### config.mk
export PLATFORM = ihp-sg13g2
export DESIGN_NAME = mul_iter_2bits
export DESIGN_NICKNAME = d
export VERILOG_FILES = /design/src/rtl/drac_pkg.sv /design/src/rtl/mul_2bits.sv /design/src/rtl/mul_iter_2bits.sv
export SDC_FILE = /design/constraint.sdc
export NUM_CORES = 1
export LEC_CHECK = 0
export BUFFER_PORTS_ARGS = -buffer_cell sg13g2_buf_2
export CORE_UTILIZATION = 27
export DETAILED_ROUTE_END_ITERATION = 8
export GPL_ROUTABILITY_DRIVEN = 1
export HOLD_SLACK_MARGIN = 0.02
export SLEW_MARGIN = 20
export SYNTH_ARGS = -nofsm -noshare
export SYNTH_HDL_FRONTEND = slang
export SYNTH_HIERARCHICAL = 1
export SYNTH_SLANG_ARGS = --single-unit
### constraint.sdc
create_clock -name clk_i -period 4.3 [get_ports clk_i]
set_clock_uncertainty 0.1 [all_clocks]
set_input_delay 0.215 -clock clk_i [delete_from_list [all_inputs] [get_ports clk_i]]
set_output_delay 0.215 -clock clk_i [all_outputs]
set_load 0.03 [all_outputs]
### src/rtl/drac_pkg.sv
// Shared execution-stage types and constants for the iterative radix-4 multiplier.
package drac_pkg;

    typedef logic [63:0]  bus64_t;
    typedef logic [127:0] bus128_t;

    typedef enum logic [1:0] {
        OpMul    = 2'd0,
        OpMulh   = 2'd1,
        OpMulhsu = 2'd2,
        OpMulhu  = 2'd3
    } mul_op_t;

    typedef enum logic [1:0] {
        StIdle,
        StBusy,
        StDone
    } mul_state_t;

    localparam int unsigned MUL_ITER_64 = 32;
    localparam int unsigned MUL_ITER_32 = 16;

endpackage

### src/rtl/mul_2bits.sv
// One radix-4 shift-add step: add multiplicand * multiplier[1:0] into the high accumulator,
// then shift {acc_hi, multiplier} right by two.
module mul_2bits #(
    parameter int unsigned XLEN      = 64,
    parameter int unsigned STEP_BITS = 2
) (
    input  logic [XLEN+STEP_BITS-1:0] acc_hi_i,
    input  logic [XLEN-1:0]           multiplier_i,
    input  logic [XLEN-1:0]           multiplicand_i,
    output logic [XLEN+STEP_BITS-1:0] acc_hi_o,
    output logic [XLEN-1:0]           multiplier_o,
    output logic [XLEN-1:0]           multiplicand_o
);

    localparam int unsigned AccW = XLEN + STEP_BITS;

    logic [AccW-1:0] partial;
    logic [AccW-1:0] sum;

    always_comb begin
        partial = {{STEP_BITS{1'b0}}, multiplicand_i} *
                  {{XLEN{1'b0}}, multiplier_i[STEP_BITS-1:0]};
        sum            = acc_hi_i + partial;
        acc_hi_o       = sum >> STEP_BITS;
        // Low bits of the sum drop into the vacated top of the multiplier register.
        multiplier_o   = {sum[STEP_BITS-1:0], multiplier_i[XLEN-1:STEP_BITS]};
        multiplicand_o = multiplicand_i;
    end

endmodule

### src/rtl/mul_iter_2bits.sv
// Iterative radix-4 multiplier for MUL/MULH/MULHSU/MULHU/MULW: magnitudes in, 32 (or 16)
// shift-add steps, sign fix-up and result select on the DONE cycle.
module mul_iter_2bits
    import drac_pkg::*;
#(
    parameter int unsigned XLEN      = 64,
    parameter int unsigned STEP_BITS = 2
) (
    input  logic            clk_i,
    input  logic            rstn_i,
    input  logic            kill_i,
    input  logic            request_i,
    input  logic [1:0]      op_i,
    input  logic            int_32_i,
    input  logic [XLEN-1:0] src1_i,
    input  logic [XLEN-1:0] src2_i,
    output logic [XLEN-1:0] result_o,
    output logic            ready_o,
    output logic            busy_o
);

    localparam int unsigned AccW = XLEN + STEP_BITS;
    localparam logic [4:0] CntLoad64 = 5'(MUL_ITER_64 - 1);
    localparam logic [4:0] CntLoad32 = 5'(MUL_ITER_32 - 1);

    mul_state_t      state_q, state_d;
    mul_op_t         op_q, op_d;
    logic            w_q, w_d;
    logic            sign_q, sign_d;
    logic [4:0]      cnt_q, cnt_d;
    logic [AccW-1:0] acc_q, acc_d;
    logic [XLEN-1:0] mplier_q, mplier_d;
    logic [XLEN-1:0] mcand_q, mcand_d;
    logic [XLEN-1:0] result_q, result_d;

    logic [AccW-1:0] step_acc;
    logic [XLEN-1:0] step_mplier;
    logic [XLEN-1:0] step_mcand;

    logic [XLEN-1:0] a_ext, b_ext, a_mag, b_mag;
    logic            a_signed, b_signed, a_neg, b_neg;
    bus128_t         prod, prod_s;
    logic [XLEN-1:0] res;
    logic            unused_acc_top;

    mul_2bits #(
        .XLEN      (XLEN),
        .STEP_BITS (STEP_BITS)
    ) u_step (
        .acc_hi_i       (acc_q),
        .multiplier_i   (mplier_q),
        .multiplicand_i (mcand_q),
        .acc_hi_o       (step_acc),
        .multiplier_o   (step_mplier),
        .multiplicand_o (step_mcand)
    );

    // Entry: W forms sign-extend from bit 31 and always behave as signed MULW.
    always_comb begin
        a_ext    = int_32_i ? {{32{src1_i[31]}}, src1_i[31:0]} : src1_i;
        b_ext    = int_32_i ? {{32{src2_i[31]}}, src2_i[31:0]} : src2_i;
        a_signed = int_32_i || (op_i != OpMulhu);
        b_signed = int_32_i || (op_i == OpMul) || (op_i == OpMulh);
        a_neg    = a_signed && a_ext[XLEN-1];
        b_neg    = b_signed && b_ext[XLEN-1];
        a_mag    = a_neg ? (~a_ext + 1'b1) : a_ext;
        b_mag    = b_neg ? (~b_ext + 1'b1) : b_ext;
    end

    // After 16 W steps the 64-bit product sits 32 bits higher in {acc, multiplier}.
    always_comb begin
        if (w_q) begin
            prod = {64'd0, acc_q[31:0], mplier_q[XLEN-1:32]};
        end else begin
            prod = {acc_q[XLEN-1:0], mplier_q};
        end
        prod_s = sign_q ? (~prod + 128'd1) : prod;
        if (w_q) begin
            res = {{32{prod_s[31]}}, prod_s[31:0]};
        end else if (op_q == OpMul) begin
            res = prod_s[63:0];
        end else begin
            res = prod_s[127:64];
        end
    end

    assign unused_acc_top = ^acc_q[AccW-1:XLEN];

    always_comb begin
        state_d  = state_q;
        op_d     = op_q;
        w_d      = w_q;
        sign_d   = sign_q;
        cnt_d    = cnt_q;
        acc_d    = acc_q;
        mplier_d = mplier_q;
        mcand_d  = mcand_q;
        result_d = result_q;
        unique case (state_q)
            StIdle: begin
                if (!kill_i && request_i) begin
                    state_d  = StBusy;
                    op_d     = int_32_i ? OpMul : mul_op_t'(op_i);
                    w_d      = int_32_i;
                    sign_d   = a_neg ^ b_neg;
                    cnt_d    = int_32_i ? CntLoad32 : CntLoad64;
                    acc_d    = '0;
                    mplier_d = b_mag;
                    mcand_d  = a_mag;
                end
            end
            StBusy: begin
                if (kill_i) begin
                    state_d = StIdle;
                end else begin
                    acc_d    = step_acc;
                    mplier_d = step_mplier;
                    mcand_d  = step_mcand;
                    cnt_d    = cnt_q - 5'd1;
                    if (cnt_q == 5'd0) begin
                        state_d = StDone;
                    end
                end
            end
            StDone: begin
                state_d = StIdle;
                if (!kill_i) begin
                    result_d = res;
                end
            end
            default: state_d = StIdle;
        endcase
    end

    always_ff @(posedge clk_i or negedge rstn_i) begin
        if (!rstn_i) begin
            state_q  <= StIdle;
            op_q     <= OpMul;
            w_q      <= 1'b0;
            sign_q   <= 1'b0;
            cnt_q    <= '0;
            acc_q    <= '0;
            mplier_q <= '0;
            mcand_q  <= '0;
            result_q <= '0;
        end else begin
            state_q  <= state_d;
            op_q     <= op_d;
            w_q      <= w_d;
            sign_q   <= sign_d;
            cnt_q    <= cnt_d;
            acc_q    <= acc_d;
            mplier_q <= mplier_d;
            mcand_q  <= mcand_d;
            result_q <= result_d;
        end
    end

    assign result_o = (state_q == StDone) ? res : result_q;
    assign ready_o  = (state_q == StDone) && !kill_i;
    assign busy_o   = (state_q != StIdle);

endmodule
### ihp-sg13g2_excerpts/config.mk
# Some lines of ihp-sg13g2/config.mk
# The design's config.mk overrides what is set with ?=.
export DONT_USE_CELLS += \
sg13g2_lgcp_1 \
sg13g2_sighold \
sg13g2_slgcp_1 \
sg13g2_dfrbp_2
export IO_PLACER_V ?= Metal2
export IO_PLACER_H ?= Metal3
export MIN_ROUTING_LAYER    ?= Metal2
export MAX_ROUTING_LAYER    ?= Metal5
### ihp-sg13g2_excerpts/tech.lef
# Some lines of ihp-sg13g2/lef/sg13g2_tech.lef
LAYER Metal1
  TYPE ROUTING ;
  DIRECTION HORIZONTAL ;
  PITCH 0.42 ;
  WIDTH 0.16 ;
END Metal1
LAYER Metal2
  TYPE ROUTING ;
  DIRECTION VERTICAL ;
  PITCH 0.48 ;
  WIDTH 0.20 ;
END Metal2
LAYER Metal3
  TYPE ROUTING ;
  DIRECTION HORIZONTAL ;
  PITCH 0.42 ;
  WIDTH 0.20 ;
END Metal3
LAYER Metal4
  TYPE ROUTING ;
  DIRECTION VERTICAL ;
  PITCH 0.48 ;
  WIDTH 0.20 ;
END Metal4
LAYER Metal5
  TYPE ROUTING ;
  DIRECTION HORIZONTAL ;
  PITCH 0.42 ;
  WIDTH 0.20 ;
END Metal5
# Some lines of ihp-sg13g2/lef/sg13g2_stdcell.lef
SITE CoreSite
  CLASS CORE ;
  SIZE 0.48 BY 3.78 ;
END CoreSite
### ihp-sg13g2_excerpts/setRC.tcl
# Some lines of ihp-sg13g2/setRC.tcl
# kohm/um and pF/um, for estimates until the routed wires are extracted.
set_layer_rc -layer Metal2 -resistance 2.53519E-03 -capacitance 1.69121E-04
set_layer_rc -layer Metal3 -resistance 1.54329E-03 -capacitance 1.82832E-04
set_layer_rc -layer Metal4 -resistance 6.31424E-04 -capacitance 1.66454E-04
set_layer_rc -layer Metal5 -resistance 6.84051E-04 -capacitance 8.57431E-05
set_wire_rc -signal -resistance 2.07259E-03 -capacitance 1.73072E-04
set_wire_rc -clock -resistance 2.48603E-03 -capacitance 1.44812E-04
### ihp-sg13g2_excerpts/cells.lib
/* Parts of the Liberty data used for synthesis and timing (excerpt, values as in the source).
   Cells: for some kinds of gate, the type with the most total area after synthesis of run 1. Some
   cells of the worst setup path after layout of run 1 are included. Some of that path's arcs have
   their delay table, with only the index points near the path's slews and loads. Where several
   tables fit an arc's edges, the slowest sets its delay; tables that set no delay on this path are
   left out. Everything else is left out. */
/* ihp-sg13g2/lib/sg13g2_stdcell_typ_1p20V_25C.lib */
library (sg13g2_stdcell_typ_1p20V_25C) {
  delay_model : table_lookup;
  capacitive_load_unit (1,pf);
  leakage_power_unit : "1pW";
  time_unit : "1ns";
  voltage_unit : "1V";
  nom_temperature : 25;
  nom_voltage : 1.2;
  operating_conditions (sg13g2_stdcell_typ_1p20V_25C) {
    process : 1;
    temperature : 25;
    voltage : 1.2;
  }
  lu_table_template (TIMING_DELAY_7x7ds1) {
    variable_1 : input_net_transition;
    variable_2 : total_output_net_capacitance;
  }
  cell (sg13g2_a21o_2) {
    area : 14.5152;
    pin (X) {
      direction : "output";
      function : "((A1*A2)+B1)";
      timing () {
        related_pin : "A2";
        timing_sense : positive_unate;
        timing_type : combinational;
        when : "!B1";
        cell_rise (TIMING_DELAY_7x7ds1) {
          index_1 ("0.3294, 0.6408");
          index_2 ("0.001, 0.0468");
          values ( \
            "0.188454, 0.271042", \
            "0.245533, 0.334261" \
          );
        }
      }
    }
    pin (A1) {
      direction : "input";
      capacitance : 0.00289873;
    }
    pin (A2) {
      direction : "input";
      capacitance : 0.00289238;
    }
    pin (B1) {
      direction : "input";
      capacitance : 0.00274853;
    }
  }
  cell (sg13g2_a21oi_1) {
    area : 9.072;
    pin (Y) {
      direction : "output";
      function : "!((A1*A2)+B1)";
      timing () {
        related_pin : "A1";
        timing_sense : negative_unate;
        timing_type : combinational;
        cell_fall (TIMING_DELAY_7x7ds1) {
          index_1 ("0.0186, 0.0966, 0.174");
          index_2 ("0.0234, 0.039");
          values ( \
            "0.134277, 0.198303", \
            "0.176287, 0.240891", \
            "0.213236, 0.281434" \
          );
        }
      }
    }
    pin (A1) {
      direction : "input";
      capacitance : 0.00301392;
    }
    pin (A2) {
      direction : "input";
      capacitance : 0.00304949;
    }
    pin (B1) {
      direction : "input";
      capacitance : 0.00287829;
    }
  }
  cell (sg13g2_buf_1) {
    area : 7.2576;
    cell_leakage_power : 110.317;
    pin (X) {
      direction : "output";
      function : "A";
      timing () {
        related_pin : "A";
        timing_sense : positive_unate;
        timing_type : combinational;
        cell_rise (TIMING_DELAY_7x7ds1) {
          index_1 ("0.0966, 0.174, 0.3294");
          index_2 ("0.001, 0.0234, 0.039, 0.0648");
          values ( \
            "0.0829743, 0.149228, 0.192875, 0.26469", \
            "0.103788, 0.170779, 0.214343, 0.286279", \
            "0.132908, 0.202704, 0.246186, 0.317797" \
          );
        }
      }
    }
    pin (A) {
      direction : "input";
      capacitance : 0.00226339;
    }
  }
  cell (sg13g2_dfrbpq_1) {
    area : 48.9888;
    cell_leakage_power : 510.516;
    pin (Q) {
      direction : "output";
      function : "IQ";
      timing () {
        related_pin : "CLK";
        timing_sense : non_unate;
        timing_type : rising_edge;
        cell_rise (TIMING_DELAY_7x7ds1) {
          index_1 ("0.0186, 0.0966");
          index_2 ("0.0234, 0.039");
          values ( \
            "0.221556, 0.264872", \
            "0.259702, 0.303134" \
          );
        }
      }
    }
    pin (CLK) {
      direction : "input";
      capacitance : 0.00276968;
    }
    pin (D) {
      direction : "input";
      capacitance : 0.00141962;
    }
    pin (RESET_B) {
      direction : "input";
      capacitance : 0.00508666;
    }
    ff (IQ,IQN) {
      clear : "RESET_B'";
      clocked_on : "CLK";
      next_state : "D";
    }
  }
  cell (sg13g2_nand2_1) {
    area : 7.2576;
    cell_leakage_power : 81.2456;
    pin (Y) {
      direction : "output";
      function : "!(A*B)";
    }
    pin (A) {
      direction : "input";
      capacitance : 0.00288593;
    }
    pin (B) {
      direction : "input";
      capacitance : 0.00297812;
    }
  }
  cell (sg13g2_nand4_1) {
    area : 10.8864;
    pin (Y) {
      direction : "output";
      function : "!(A*B*C*D)";
      timing () {
        related_pin : "A";
        timing_sense : negative_unate;
        timing_type : combinational;
        cell_fall (TIMING_DELAY_7x7ds1) {
          index_1 ("0.0186, 0.0966, 0.174, 0.3294, 0.6408");
          index_2 ("0.0234, 0.039");
          values ( \
            "0.23621, 0.358715", \
            "0.269501, 0.392465", \
            "0.302745, 0.426483", \
            "0.362824, 0.492718", \
            "0.458366, 0.607765" \
          );
        }
      }
    }
    pin (A) {
      direction : "input";
      capacitance : 0.00287103;
    }
    pin (B) {
      direction : "input";
      capacitance : 0.00301034;
    }
    pin (C) {
      direction : "input";
      capacitance : 0.00302907;
    }
    pin (D) {
      direction : "input";
      capacitance : 0.00299934;
    }
  }
  cell (sg13g2_nor3_2) {
    area : 16.3296;
    pin (Y) {
      direction : "output";
      function : "!(A+B+C)";
      timing () {
        related_pin : "C";
        timing_sense : negative_unate;
        timing_type : combinational;
        cell_rise (TIMING_DELAY_7x7ds1) {
          index_1 ("0.174, 0.3294, 0.6408");
          index_2 ("0.001, 0.0468, 0.078");
          values ( \
            "0.0837911, 0.313448, 0.451341", \
            "0.103388, 0.372808, 0.514885", \
            "0.131708, 0.469908, 0.631673" \
          );
        }
      }
    }
    pin (A) {
      direction : "input";
      capacitance : 0.00575969;
    }
    pin (B) {
      direction : "input";
      capacitance : 0.0057518;
    }
    pin (C) {
      direction : "input";
      capacitance : 0.00557185;
    }
  }
  cell (sg13g2_o21ai_1) {
    area : 9.072;
    cell_leakage_power : 126.64;
    pin (Y) {
      direction : "output";
      function : "!((A1+A2)*B1)";
      timing () {
        related_pin : "A2";
        timing_sense : negative_unate;
        timing_type : combinational;
        cell_rise (TIMING_DELAY_7x7ds1) {
          index_1 ("0.3294, 0.6408, 1.263");
          index_2 ("0.0234, 0.039");
          values ( \
            "0.351492, 0.466028", \
            "0.454787, 0.590403", \
            "0.602823, 0.773941" \
          );
        }
      }
    }
    pin (A1) {
      direction : "input";
      capacitance : 0.00337155;
    }
    pin (A2) {
      direction : "input";
      capacitance : 0.0033406;
    }
    pin (B1) {
      direction : "input";
      capacitance : 0.00320963;
    }
  }
  cell (sg13g2_xnor2_1) {
    area : 14.5152;
    cell_leakage_power : 194.767;
    pin (Y) {
      direction : "output";
      function : "!(A^B)";
    }
    pin (A) {
      direction : "input";
      capacitance : 0.00562179;
    }
    pin (B) {
      direction : "input";
      capacitance : 0.00508831;
    }
  }
}
Word-level counts from Yosys, hierarchy flattened
Cells that the tools add are included.
{"block": "word_totals", "in_bits": 135, "word_cells": 69, "ff_bits": 269}
{"block": "classes", "multipliers": 1, "n_eq_ne": 7, "mux": 24, "addsub": 5, "bitwise_logic": 5, "reduce_logical": 18}
{"operator": "$mux 64", "count": 9}
{"operator": "$mux 128", "count": 2}
{"operator": "$mux 66", "count": 2}
{"operator": "$pmux 66 s2", "count": 1}
{"operator": "$add 128x1->128 const B", "count": 1}
{"operator": "$add 64x1->64 const B", "count": 2}
{"operator": "$not 128->128", "count": 1}
{"operator": "$not 64->64", "count": 2}
{"operator": "$pmux 64 s2", "count": 1}
{"operator": "$add 66x66->66", "count": 1}
{"operator": "$mul 64x2->66", "count": 1}
{"operator": "$mux 5", "count": 3}
{"operator": "$pmux 5 s2", "count": 1}
{"operator": "$mux 2", "count": 4}
{"operator": "$logic_not 2->1", "count": 3}
{"operator": "$ne 2x2->1 const B", "count": 3}
{"operator": "$reduce_and 2->1", "count": 3}
{"operator": "$logic_not 5->1", "count": 1}
{"operator": "$sub 5x1->5 const B", "count": 1}
{"operator": "$eq 2x1->1 const B", "count": 2}
{"operator": "$logic_and 1x1->1", "count": 4}
{"operator": "$pmux 2 s2", "count": 1}
{"operator": "$reduce_bool 2->1", "count": 2}
{"operator": "$logic_or 1x1->1", "count": 3}
{"operator": "6 further kinds", "count": 6}

Longest topological paths before layout
Gate-level depths: netlist of run 1.
{"block": "depth", "ltp_word": 7, "ltp_mapped": 25, "mapped_depth_nobuf": 19}

Hierarchy
The synthesis of run 1 kept the hierarchy.
{"module": "mul_iter_2bits", "n_inst": 1, "seq_area_each_um2": 13178.0, "area_per_inst_um2": 42433.6, "cells_each": 3268}
{"module": "mul_2bits", "n_inst": 1, "seq_area_each_um2": 0.0, "area_per_inst_um2": 13926.6, "cells_each": 1425}

Worst setup path after synthesis of run 1
OpenSTA, ideal clock, no wires.
{"block": "synth_timing", "kind": "register to register", "start": "register mplier_q[1]", "end": "register acc_q[62]", "t_required_ps": 4081, "arrival_time_ps": 2724, "synth_period_minus_slack_ps": 2943, "stages_incl_launch_ff": 22, "setup_ps": 119, "path_buffers": 2, "setup_slack_ps": 1357, "path_cell_list": "dfrbpq_1 > buf_16 > and2_2 > buf_8 > xnor2_1 > xor2_1 > xnor2_1 > nand3b_1 > nor3_1 > a221oi_1 > nand3_1 > a21o_2 > a221oi_1 > o21ai_1 > a221oi_1 > o21ai_1 > a21o_1 > o21ai_1 > a221oi_1 > xnor2_1 > a22oi_1 > inv_1"}
{"block": "synth_via", "elab_chain_len": 4}
{"item": "start, declared", "line_no": "mul_iter_2bits.sv:32", "source": "logic [XLEN-1:0] mplier_q, mplier_d;"}
{"item": "start signal, assigned", "line_no": "mul_iter_2bits.sv:153", "source": "mplier_q <= mplier_d;"}
{"item": "$mul 64x2->66", "line_no": "mul_2bits.sv:21", "source": "partial = {{STEP_BITS{1'b0}}, multiplicand_i} *"}
{"item": "$add 66x66->66", "line_no": "mul_2bits.sv:23", "source": "sum = acc_hi_i + partial;"}
{"item": "net step_acc[62]", "line_no": "mul_iter_2bits.sv:36", "source": "logic [AccW-1:0] step_acc;"}
{"item": "$mux 66", "line_no": "mul_iter_2bits.sv:113", "source": "if (kill_i) begin"}
{"item": "$pmux 66 s2", "line_no": "mul_iter_2bits.sv:99", "source": "unique case (state_q)"}
{"item": "end signal, assigned", "line_no": "mul_iter_2bits.sv:142", "source": "acc_q <= '0;"}
{"item": "end signal, assigned", "line_no": "mul_iter_2bits.sv:152", "source": "acc_q <= acc_d;"}
{"item": "end, declared", "line_no": "mul_iter_2bits.sv:31", "source": "logic [AccW-1:0] acc_q, acc_d;"}
The timed path passes the listed nets, and every way through them passes these cells. The select of a mux whose other input is x is not followed.
A chain may end at the register's enable or synchronous reset.

Final worst setup path of run 1
{"block": "layout_timing", "start": "register w_q", "end": "output result_o[24]"}
{"block": "layout_via", "elab_chain_len": 7}
{"item": "start, declared", "line_no": "mul_iter_2bits.sv:28", "source": "logic w_q, w_d;"}
{"item": "start signal, assigned", "line_no": "mul_iter_2bits.sv:149", "source": "w_q <= w_d;"}
{"item": "$mux 128", "line_no": "mul_iter_2bits.sv:72", "source": "if (w_q) begin"}
{"item": "$not 128->128", "line_no": "mul_iter_2bits.sv:77", "source": "prod_s = sign_q ? (~prod + 128'd1) : prod;"}
{"item": "$add 128x1->128", "line_no": "mul_iter_2bits.sv:77"}
{"item": "$mux 128", "line_no": "mul_iter_2bits.sv:77"}
{"item": "$mux 64", "line_no": "mul_iter_2bits.sv:80", "source": "end else if (op_q == OpMul) begin"}
{"item": "$mux 64 *", "line_no": "mul_iter_2bits.sv:78", "source": "if (w_q) begin"}
{"item": "$mux 64 *", "line_no": "mul_iter_2bits.sv:159", "source": "assign result_o = (state_q == StDone) ? res : result_q;"}
{"item": "end, declared", "line_no": "mul_iter_2bits.sv:17", "source": "output logic [XLEN-1:0] result_o,"}
Every way passes the cells marked *; elsewhere a longest branch is shown, timed or not.

Use of the excerpt's cells after synthesis of run 1
{"cell": "dfrbpq_1", "count": 269, "area_um2": 13178.0}
{"cell": "o21ai_1", "count": 533, "area_um2": 4835.4}
{"cell": "nand2_1", "count": 523, "area_um2": 3795.7}
{"cell": "buf_1", "count": 485, "area_um2": 3519.9}
{"cell": "xnor2_1", "count": 241, "area_um2": 3498.2}
{"cell": "a21oi_1", "count": 360, "area_um2": 3265.9}
{"cell": "nand4_1", "count": 72, "area_um2": 783.8}
{"cell": "nor3_2", "count": 14, "area_um2": 228.6}
{"cell": "a21o_2", "count": 2, "area_um2": 29.0}
{"cell": "types not in the excerpt (31)", "count": 2194, "area_um2": 23225.7}
{"cell": "total", "count": 4693, "area_um2": 56360.3}

Slew, load and delay along the final worst setup path of run 1
Extracted parasitics: loads include the wires, and delays are computed at the effective capacitance, not at the whole load.
{"block": "layout_launch", "kind": "register to output", "launch_clk_at_ns": 0.2791}
{"cell": "dfrbpq_1", "pins": "CLK->Q", "edges": "rise->rise", "wire_delay_in_ns": 0.0000, "input_transition_ns": 0.0244, "load_cap_pF": 0.0352, "cell_delay_ns": 0.2567}
{"cell": "buf_1", "pins": "A->X", "edges": "rise->rise", "wire_delay_in_ns": 0.0009, "input_transition_ns": 0.1480, "load_cap_pF": 0.0335, "cell_delay_ns": 0.1917}
{"cell": "buf_1", "pins": "A->X", "edges": "rise->rise", "wire_delay_in_ns": 0.0002, "input_transition_ns": 0.1426, "load_cap_pF": 0.0299, "cell_delay_ns": 0.1798}
{"cell": "buf_1", "pins": "A->X", "edges": "rise->rise", "wire_delay_in_ns": 0.0006, "input_transition_ns": 0.1280, "load_cap_pF": 0.0414, "cell_delay_ns": 0.2082}
{"cell": "a21oi_1", "pins": "A1->Y", "edges": "rise->fall", "wire_delay_in_ns": 0.0002, "input_transition_ns": 0.1739, "load_cap_pF": 0.0273, "cell_delay_ns": 0.2301}
{"cell": "nor4_2", "pins": "B->Y", "edges": "fall->rise", "wire_delay_in_ns": 0.0002, "input_transition_ns": 0.1863, "load_cap_pF": 0.0501, "cell_delay_ns": 0.4506}
{"cell": "nand4_1", "pins": "A->Y", "edges": "rise->fall", "wire_delay_in_ns": 0.0024, "input_transition_ns": 0.4646, "load_cap_pF": 0.0268, "cell_delay_ns": 0.4347}
{"cell": "nor3_2", "pins": "C->Y", "edges": "fall->rise", "wire_delay_in_ns": 0.0004, "input_transition_ns": 0.3725, "load_cap_pF": 0.0568, "cell_delay_ns": 0.4321}
{"cell": "a21o_2", "pins": "A2->X", "edges": "rise->rise", "wire_delay_in_ns": 0.0016, "input_transition_ns": 0.4097, "load_cap_pF": 0.0040, "cell_delay_ns": 0.2086}
{"cell": "nand4_1", "pins": "A->Y", "edges": "rise->fall", "wire_delay_in_ns": 0.0000, "input_transition_ns": 0.0381, "load_cap_pF": 0.0304, "cell_delay_ns": 0.2989}
{"cell": "o21ai_1", "pins": "A2->Y", "edges": "fall->rise", "wire_delay_in_ns": 0.0010, "input_transition_ns": 0.3525, "load_cap_pF": 0.0270, "cell_delay_ns": 0.3852}
{"cell": "buf_2", "pins": "A->X", "edges": "rise->rise", "wire_delay_in_ns": 0.0011, "input_transition_ns": 0.3264, "load_cap_pF": 0.0336, "cell_delay_ns": 0.2064}
{"block": "layout_capture", "arrival_time_ns": 3.7712, "t_required_ns": 3.9850, "setup_slack_ns": 0.2138}

==> reports/qor.csv, run 1 <==
metric,value,unit
status,"complete, no violations",
Clock Tree Root,buf_16,
first-pass detailed-route iteration total,5,
Mapped Cells,4693,
Post-Route WL,180000,um
Die X,492,um
hold_sp,kill_i,
max-fanout violation count,0,
worst r2r src,mplier_q[0],
minimum clock period,4.09,ns
power share of the clock group,12.8,%
P_sw,9.44,mW
CTS Buf Count,43,
worst path bufs/invs,4,
# rows,120,
area grow syn2layout,3.39,%
Final Power,19.8,mW
antenna-violating nets left,0,
initial antenna violation count,0,
CP startpoint kind,flip-flop,
Residual DRC,0,
clock latency at the later pin of the worst-skew pair,0.28,ns
Net Sw Frac,47.6,%
CTS tree,done,
# port buffers,200,
sequential-to-total area share from yosys stat,23.4,%
hold_ws,0.0606,ns
Worst Tran Pin Value,0.753,ns
"Critical Path, Cell by Cell","buf_1, buf_1, buf_1, a21oi_1, nor4_2, nand4_1, nor3_2, a21o_2, nand4_1, o21ai_1, buf_2",
Clock Pin Slew Worst Setup and Hold Paths,0.02,ns
Final Hold Fails,0,
data arrival time of the critical path,3.77,ns
Seq pwr share,30.4,%
slowest library cell on the worst path,nor4_2,
CORE AREA,0.207,mm^2
drt wl/cell,37.7,um
Antenna Cells,0,
Leak,9490,nW
final worst-path cycle share,95.0,%
DP Area,0.0560,mm^2
"Core Util, Final",28.1,%
most used cell along the critical path,buf_1,
first-pass GRT wire length,258000,um
cts hold-fix bufs,1,
Routed Metal2 length,74100,um
worst path required time,3.98,ns
f_max,245,MHz
Sinks on Clock Net,269,
Multi-input gate area,0.0364,mm^2
tapcell count,0,
hpwl dp,152000,um
drt via density,7.36,
pwr/cell area,340,mW/mm^2
min-delay worst type,in -> reg,
GRT Total Usage,9.29,%
via count,35200,
Finished Cell Area,0.0583,mm^2
share of cells above drive strength 1,6.98,%
register bit total from synthesis,269,
fill count,14400,
routability cong.,0.674,
starting density of the core,27.2,%
combinational group share of total power,56.9,%
CP startpoint,w_q,
clk buf depth,3,
Relative slew margins,70.0,%
unrepaired setup endpoints after global routing,no,
number of global-route vias before repair,33300,
CTS HTree Levels,3,
"Largest delay share family, worst path",simple AND/OR/NAND/NOR gates,
final-stage net count,4914,
I/O pin cnt,201,
Final setup viols,0,
Syn Area/Cell,12.0,um^2
Cell Int Power,10.4,mW
detailed router's first-iteration violation count,3396,
biggest cell delay along the critical path,0.45,ns
number of synthesis warnings,4,
Metal4 wire length,18000,um
element type at the critical path end,primary output,
die area,0.242,mm^2
final setup TNS,0,ns
Post-Syn Area,0.0564,mm^2
postcts setup bufs,0,
CP max FO,8,
largest net degree at the start of global routing,9,
PostCTS Resize Cnt,0,
GRT Residual Overflow,0,
Metal3 WL,84700,um
"Slew Viols, Final",0,
# Max-Cap Violations,0,
FF+latch area,0.0132,mm^2
Synth cell types,40,
critical path class,reg -> out,
Die Span Y,492,um
worst vdd ir,11.0,mV
==> power groups by stage <==
stage | clock network (mW) | logic [mW] | registers, mW
2_1_floorplan | 0 | 8.34 | 5.35
3_3_place_gp | 0 | 10.8 | 6.00
3_5_place_dp | 0 | 11.0 | 6.03
4_1_cts | 2.52 | 11.0 | 6.01
5_1_grt | 2.62 | 12.2 | 6.14
6_report | 2.53 | 11.3 | 6.02
==> worst register-to-register path: stages (launching register included) <==
cell and delay [ns]:
dfrbpq_1 0.27, buf_4 0.16, buf_1 0.19, nand2_1 0.13, xnor2_1 0.13, xnor2_1 0.21, xor2_1 0.25, nand4_1 0.25
or4_1 0.24, or3_1 0.13, nand3_1 0.08, a21o_2 0.16, a221oi_1 0.15, o21ai_1 0.16, a221oi_1 0.14, o21ai_1 0.21
a21o_1 0.16, o21ai_1 0.08, a221oi_1 0.19, xnor2_1 0.13, a22oi_1 0.08, inv_1 0.05
==> kinds of logic after synthesis <==
kind of cell,after synthesis,synth area share (%)
simple gates,1894,30.3
mux,103,3.32
flops,269,23.4
other cells,1,0.0129
xor+xnor,370,9.53
compound gates,1215,21.4
buf+inv,841,12.1
==> synthesized netlist by cell type (all sizes together) <==
cell,n,area (um^2)
buf,651,5770
nand2,534,3920
o21ai,533,4840
a21oi,366,3350
nor2,363,2650
dfrbpq,269,13200
xnor2,241,3500
inv,190,1030
nor3,177,1710
nand3,157,1420
a22oi,156,1690
xor2,129,1870
nor4,122,1630
and2,116,1050
mux2,103,1870
a21o,83,1060
a221oi,77,1120
nand2b,76,689
nand4,72,784
or2,69,626
nor2b,45,412
and3,38,483
or4,36,523
or3,34,432
and4,28,406
nand3b,27,343
tielo,1,7.26
==> sequential cells by signal, summed over array words and instances, names as in the netlist <==
| name | count |
|---|---|
| cnt_q | 5 |
| mplier_q | 64 |
| sign_q | 1 |
| state_q | 2 |
| op_q | 2 |
| result_q | 64 |
| w_q | 1 |
| mcand_q | 64 |
| acc_q | 66 |
==> path summary, 6_finish.rpt <==
check / end / slack (ns) / depth (start not counted)
setup / recovery: result_o[24] / 0.21 / 11
hold / removal: state_q[0] / 0.06 / 2
setup reg to reg: acc_q[62] / 0.54 / 21
hold reg to reg: result_q[21] / 0.18 / 2
max in group asynchronous: mplier_q[5] / 2.64 / 6
min in group asynchronous: mcand_q[28] / 0.20 / 1
==> through the flow <==
step,instances,setup slack (ns)
global route,4784,0.0771
detailed placement,4733,0.599
global placement,4733,0.610
finish,4784,0.214
floorplan,4694,1.36
CTS,4784,0.370
==> layout by cell type (no fill, tap or decap), types with 102 or more instances in the layout <==
| master | netlist | routed |
|---|---|---|
| a21oi_1 | 360 | 360 |
| a22oi_1 | 156 | 156 |
| and2_1 | 115 | 115 |
| buf_1 | 485 | 473 |
| buf_2 | 104 | 216 |
| dfrbpq_1 | 269 | 269 |
| inv_1 | 190 | 190 |
| mux2_1 | 102 | 102 |
| nand2_1 | 523 | 523 |
| nand3_1 | 157 | 157 |
| nor2_1 | 360 | 360 |
| nor3_1 | 163 | 163 |
| o21ai_1 | 533 | 533 |
| xnor2_1 | 241 | 241 |
| xor2_1 | 129 | 129 |
==> routing by layer <==
layer | GRT usage (%) | share of wire, %
Metal3 | 16.0 | 47
Metal2 | 19.9 | 41
Metal4 | 1.24 | 10
Metal5 | 0.358 | 1.9
==> area by class of cell <==
cell class / instances / share of cell area [%]
inverters: 190 / 1.77
tie cells: 2 / 0.0249
multi-input cells: 3582 / 62.4
clock buffers: 50 / 3.85
repair buffers: 691 / 9.31
flip-flops and latches: 269 / 22.6
(Power assumes the default switching activity.)
==> inputs of run 2 (changes only) <==
CORE_UTILIZATION = 45   (was 27)
==> reports/qor.csv, run 2 (synthesized netlist as in run 1, its figures left out) <==
metric,value,unit,change
first-pass detailed-route iteration total,5,,unchanged
max-fanout violation count,0,,unchanged
Relative slew margins,69.4,%,-0.56 points
Metal2 usage,29.4,%,+9.4 points
Final Power,19.7,mW,-0.89%
Antenna Cells,0,,unchanged
biggest cell delay along the critical path,0.39,ns,-0.06 ns
Cell Int Power,10.4,mW,unchanged
"commonest cells after routing, fill and taps aside","533 x o21ai_1, 523 x nand2_1, 467 x buf_1",,
max reg flops,66,,unchanged
f_max,247,MHz,+0.76%
GRT Metal4 Usage,1.32,%,+0.082 points
data arrival time of the critical path,3.74,ns,-0.03 ns
"Slew Viols, Final",0,,unchanged
Worst R2R Path Depth,22,,+4.8%
slowest library cell on the worst path,nand2_1,,
clk buf depth,3,,unchanged
reg2reg setup slack,0.55,ns,about the same
Clock Tree Root,buf_16,,
FF+latch area,0.0132,mm^2,unchanged
Worst Tran Pin Value,0.767,ns,+0.0140 ns
drt via density,7.21,,-2.0%
via count,34500,,-2.0%
worst path required time,3.98,ns,about the same
RR Endpoint,acc_q[63],,
status,"complete, no violations",,
Final Hold Fails,0,,unchanged
"commonest non-fill, non-tap cell in the layout",o21ai_1,,
CORE AREA,0.124,mm^2,-40%
GRT Total Usage,13.8,%,+4.5 points
share of cells above drive strength 1,7.04,%,+0.060 points
min-delay worst type,in -> reg,,
final-stage net count,4915,,+0.020%
P_sw,9.27,mW,-1.8%
# rows,93,,-23%
die area,0.151,mm^2,-37%
antenna-violating nets left,0,,unchanged
CTS Buf Count,43,,unchanged
pre-CTS setup slack,0.565,ns,-0.0341 ns
"Most flops, register",acc_q,,
Die Span Y,389,um,-21%
routability cong.,0.677,,+0.49%
"Largest delay share family, worst path",buffers and inverters,,
area grow syn2layout,3.52,%,
Die X,389,um,-21%
Inst Count DP,4730,,-0.063%
drt wl/cell,35.0,um,-7.0%
CP max FO,8,,unchanged
power share of the clock group,12.7,%,about the same
first-pass GRT wire length,243000,um,-6.0%
Stages on worst setup path,14,,+3
worst r2r src,mplier_q[1],,
hold_sp,src2_i[42],,
initial antenna violation count,1,,+1
final setup TNS,0,ns,unchanged
starting density of the core,45.4,%,+18 points
Net Sw Frac,47.1,%,-0.44 points
critical path class,reg -> out,,
Residual DRC,0,,unchanged
detailed router's first-iteration violation count,3187,,-6.2%
WHS Endpoint,mplier_q[42],,
fill count,7806,,-46%
combinational group share of total power,56.7,%,-0.2 points
hpwl dp,140000,um,-7.6%
element type at the critical path end,primary output,,
Sinks on Clock Net,269,,unchanged
Multi-input gate area,0.0364,mm^2,unchanged
DP Area,0.0560,mm^2,about the same
worst path bufs/invs,7,,+3
final worst-path cycle share,94.3,%,-0.72 points
Seq pwr share,30.5,%,about the same
CTS tree,done,,
GRT busiest layer,Metal2,,
tapcell count,0,,unchanged
# port buffers,200,,unchanged
number of global-route vias before repair,32700,,-1.8%
"Critical Path, Cell by Cell","buf_1, buf_1, buf_2, buf_2, buf_1, buf_1, a21oi_1, a221oi_1, nand2_1, nor4_1, mux2_1, nor4_1, o21ai_1, buf_2",,
Leak,4340,nW,-54%
Hold Path Depth,3,,+1
I/O pin cnt,201,,unchanged
minimum clock period,4.06,ns,-0.0310 ns
Finished Cell Area,0.0583,mm^2,+0.12%
unrepaired setup endpoints after global routing,no,,
Post-Route WL,168000,um,-6.9%
pwr/cell area,337,mW/mm^2,-1.0%
CP startpoint kind,flip-flop,,
Clock Pin Slew Worst Setup and Hold Paths,0.03,ns,about the same
grt Metal3 use,24.7,%,+8.7 points
clock latency at the later pin of the worst-skew pair,0.28,ns,about the same
hold_ws,0.0838,ns,+0.0231 ns
Finished Layout Cells,4786,,+0.042%
final setup margin,0.245,ns,+0.0310 ns
Final setup viols,0,,unchanged
GRT Residual Overflow,0,,unchanged
largest net degree at the start of global routing,9,,unchanged
"Core Util, Final",47.0,%,+19 points
worst vdd ir,8.17,mV,-26%
most used cell along the critical path,buf_1,,
# Max-Cap Violations,0,,unchanged
CTS HTree Levels,3,,unchanged
==> run 2: cell count changes in the layout (fill, tap and decap cells not counted), sizes merged <==
cell / delta
inv: +2
buf: -4
dlygate4sd3: +4
==> run 2: layout make-up <==
class	instances	area share (%)
Timing Repair Buffer	692	9.44
Tie cell	2	0.0249
Clock inverter	2	0.0218
Clock buffer	49	3.81
Sequential cell	269	22.6
Inverter	190	1.77
Multi-Input combinational cell	3582	62.3
==> run 2: worst min-delay path: stages <==
cell,delay [ns]
buf_2,0.07
xnor2_1,0.09
o21ai_1,0.05
==> run 2: how the worst max path moves through the flow <==
stage                           start      endpoint  slack, ns
final                             w_q  result_o[49]       0.24
after CTS                         w_q  result_o[49]       0.36
after global routing              w_q  result_o[49]       0.05
after detailed placement  mplier_q[0]     acc_q[61]       0.56
after global placement    mplier_q[1]     acc_q[62]       0.67
after floorplan           mplier_q[1]     acc_q[62]       1.36
==> run 2: metal layers <==
metal   wire (um)  part of all wire [%]  up-vias
Metal5       2660                   1.6        -
Metal2      68900                    41    16200
Metal4      14900                   8.9      209
Metal1          -                     -    16400
Metal3      81300                    48     1767
==> run 2: power groups by stage <==
stage / logic [mW] / clock network [mW] / registers (mW)
detailed placement: 10.8 / 0 / 6.00
global route: 12.0 / 2.60 / 6.12
CTS: 10.8 / 2.51 / 5.98
finish: 11.2 / 2.51 / 6.00
floorplan: 8.34 / 0 / 5.35
global placement: 10.7 / 0 / 5.99
==> run 2: timing repair <==
action	CTS	global route
gates resized for setup	0	0
hold endpoints to repair	4	0
setup buffers	0	0
hold buffers	5	0
==> inputs of run 3 (changes only) <==
CELL_PAD_IN_SITES_DETAIL_PLACEMENT = 1   (was default)
CELL_PAD_IN_SITES_GLOBAL_PLACEMENT = 1   (was default)
PLACE_DENSITY_LB_ADDON = 0.1   (was default)
==> reports/qor.csv, run 3 (synthesized netlist as in run 1, its figures left out) <==
metric,value,unit,change
status,"complete, no violations",,
FF+latch area,0.0132,mm^2,unchanged
RR Endpoint,acc_q[61],,
starting density of the core,45.4,%,unchanged
P_sw,9.61,mW,+3.7%
PostCTS Resize Cnt,0,,unchanged
hpwl dp,154000,um,+9.5%
final setup TNS,0,ns,unchanged
Final Hold Fails,0,,unchanged
# port buffers,200,,unchanged
Net Sw Frac,48.0,%,+0.92 points
Metal4 wire length,11800,um,-20%
routability cong.,0.633,,-6.6%
largest net degree at the start of global routing,9,,unchanged
CTS HTree Levels,3,,unchanged
Sinks on Clock Net,269,,unchanged
Finished Layout Cells,4780,,-0.13%
clock latency at the later pin of the worst-skew pair,0.29,ns,about the same
CORE AREA,0.124,mm^2,unchanged
die area,0.151,mm^2,unchanged
drt via density,7.16,,-0.80%
Antenna Cells,0,,unchanged
Routed Metal2 length,81000,um,+18%
DP Area,0.0560,mm^2,-0.12%
worst r2r src,mplier_q[0],,
Finished Cell Area,0.0583,mm^2,-0.12%
Die Span Y,389,um,unchanged
GRT Total Usage,15.2,%,+1.4 points
pre-CTS setup slack,0.487,ns,-0.0775 ns
"Most flops, register",acc_q,,
tapcell count,0,,unchanged
Clock Pin Slew Worst Setup and Hold Paths,0.03,ns,about the same
postcts setup bufs,0,,unchanged
Worst R2R Path Depth,21,,-4.5%
worst path required time,3.98,ns,about the same
"Largest delay share family, worst path",buffers and inverters,,
CTS Buf Count,43,,unchanged
biggest cell delay along the critical path,0.38,ns,about the same
initial antenna violation count,0,,-1
power share of the clock group,12.6,%,about the same
reg2reg setup slack,0.51,ns,-0.04 ns
critical path class,reg -> out,,
Hold Path Depth,3,,unchanged
CP max FO,8,,unchanged
Final setup viols,0,,unchanged
element type at the critical path end,primary output,,
Leak,3910,nW,-9.8%
CP startpoint,mplier_q[1],,
slowest library cell on the worst path,nand4_1,,
WHS Endpoint,op_q[0],,
final worst-path cycle share,90.2,%,-4.1 points
Seq pwr share,30.2,%,-0.3 points
CTS tree,done,,
Cell Int Power,10.4,mW,about the same
antenna-violating nets left,0,,unchanged
Inst Count DP,4724,,-0.13%
final-stage net count,4909,,-0.12%
data arrival time of the critical path,3.56,ns,-0.18 ns
drt wl/cell,38.3,um,+9.4%
number of global-route vias before repair,34300,,+4.7%
hold_sp,op_i[0],,
most used cell along the critical path,buf_1,,
Multi-input gate area,0.0364,mm^2,unchanged
pwr/cell area,343,mW/mm^2,+1.8%
hold_ws,0.0758,ns,-0.00797 ns
max-fanout violation count,0,,unchanged
f_max,258,MHz,+4.5%
"commonest non-fill, non-tap cell in the layout",o21ai_1,,
max reg flops,66,,unchanged
worst path bufs/invs,7,,unchanged
combinational group share of total power,57.1,%,+0.4 points
CP startpoint kind,flip-flop,,
# Max-Cap Violations,0,,unchanged
"commonest cells after routing, fill and taps aside","533 x o21ai_1, 523 x nand2_1, 464 x buf_1",,
share of cells above drive strength 1,6.99,%,-0.054 points
"Core Util, Final",46.9,%,-0.055 points
Clock Tree Root,buf_16,,
Residual DRC,0,,unchanged
GRT Residual Overflow,0,,unchanged
minimum clock period,3.88,ns,-0.176 ns
final setup margin,0.421,ns,+0.176 ns
Metal3 WL,88600,um,+8.9%
first-pass detailed-route iteration total,5,,unchanged
I/O pin cnt,201,,unchanged
min-delay worst type,in -> reg,,
detailed router's first-iteration violation count,2531,,-21%
fill count,9309,,+19%
Worst Tran Pin Value,0.740,ns,-0.0271 ns
"Critical Path, Cell by Cell","buf_2, buf_1, buf_2, nor4_2, a21oi_2, nor3_2, nand4_1, buf_1, buf_1, nor3_2, o21ai_1, o21ai_1, buf_1, a22oi_1, buf_2",,
# rows,93,,unchanged
"Slew Viols, Final",0,,unchanged
Final Power,20.0,mW,+1.7%
via count,34200,,-0.92%
Die X,389,um,unchanged
Relative slew margins,70.5,%,+1.1 points
area grow syn2layout,3.40,%,
clk buf depth,3,,unchanged
unrepaired setup endpoints after global routing,no,,
Post-Route WL,183000,um,+9.3%
first-pass GRT wire length,267000,um,+9.8%
worst vdd ir,13.4,mV,+64%
## run 3: changes by cell type in the layout (fill, tap and decap cells not counted)
cell	previous run	this run
buf_4	2	1
buf_8	2	1
buf_2	216	215
buf_1	467	464
## run 3: worst register-to-register path, stage delays in order, from the launching register on
cell and delay (ns):
dfrbpq_1 0.30, buf_1 0.23, buf_1 0.16, and2_1 0.13, xnor2_1 0.10, xor2_1 0.26
nand2b_1 0.14, a21oi_1 0.12, or2_1 0.13, a221oi_1 0.20, nand4_1 0.31, a221oi_1 0.35
o21ai_1 0.23, a21oi_2 0.13, nand2_1 0.08, a21oi_1 0.12, a221oi_1 0.14, o21ai_1 0.13
nand2_1 0.08, xnor2_1 0.10, a22oi_1 0.09, inv_1 0.04
## run 3: power groups by stage
stage / logic (mW) / clock network (mW) / registers [mW]
2_1_floorplan: 8.34 / 0 / 5.35
3_3_place_gp: 10.9 / 0 / 6.03
3_5_place_dp: 11.1 / 0 / 6.06
6_report: 11.4 / 2.53 / 6.05
4_1_cts: 11.1 / 2.53 / 6.04
5_1_grt: 12.3 / 2.62 / 6.18
## run 3: layer usage
metal	up-vias	track usage (%)	part of all wire, %
Metal5	-	0.384	1.0
Metal4	107	1.17	6.4
Metal3	1298	26.6	48
Metal2	16400	33.3	44
Metal1	16400	-	-
## run 3: timing repair
item / 4_1_cts / 5_1_grt
hold buffers: 5 / 0
endpoints found under the setup margin: 0 / 0
endpoints found under the hold margin: 4 / 0
## run 3: cell type report
cell class,instances,share of cell area (%)
clock inverter,2,0.0218
sequential,269,22.6
inverter,190,1.77
clock buffer,49,3.81
tie,2,0.0249
multi-input combinational,3582,62.4
timing repair buffer,686,9.33
## run 3: worst max-delay path by stage
| stage | cells after the start | slack (ns) | to |
|---|---|---|---|
| after floorplan | 21 | 1.36 | acc_q[62] |
| after global placement | 21 | 0.57 | acc_q[61] |
| after detailed placement | 21 | 0.49 | acc_q[61] |
| after CTS | 14 | 0.43 | result_o[36] |
| after global routing | 21 | 0.08 | acc_q[61] |
| final | 15 | 0.42 | result_o[52] |
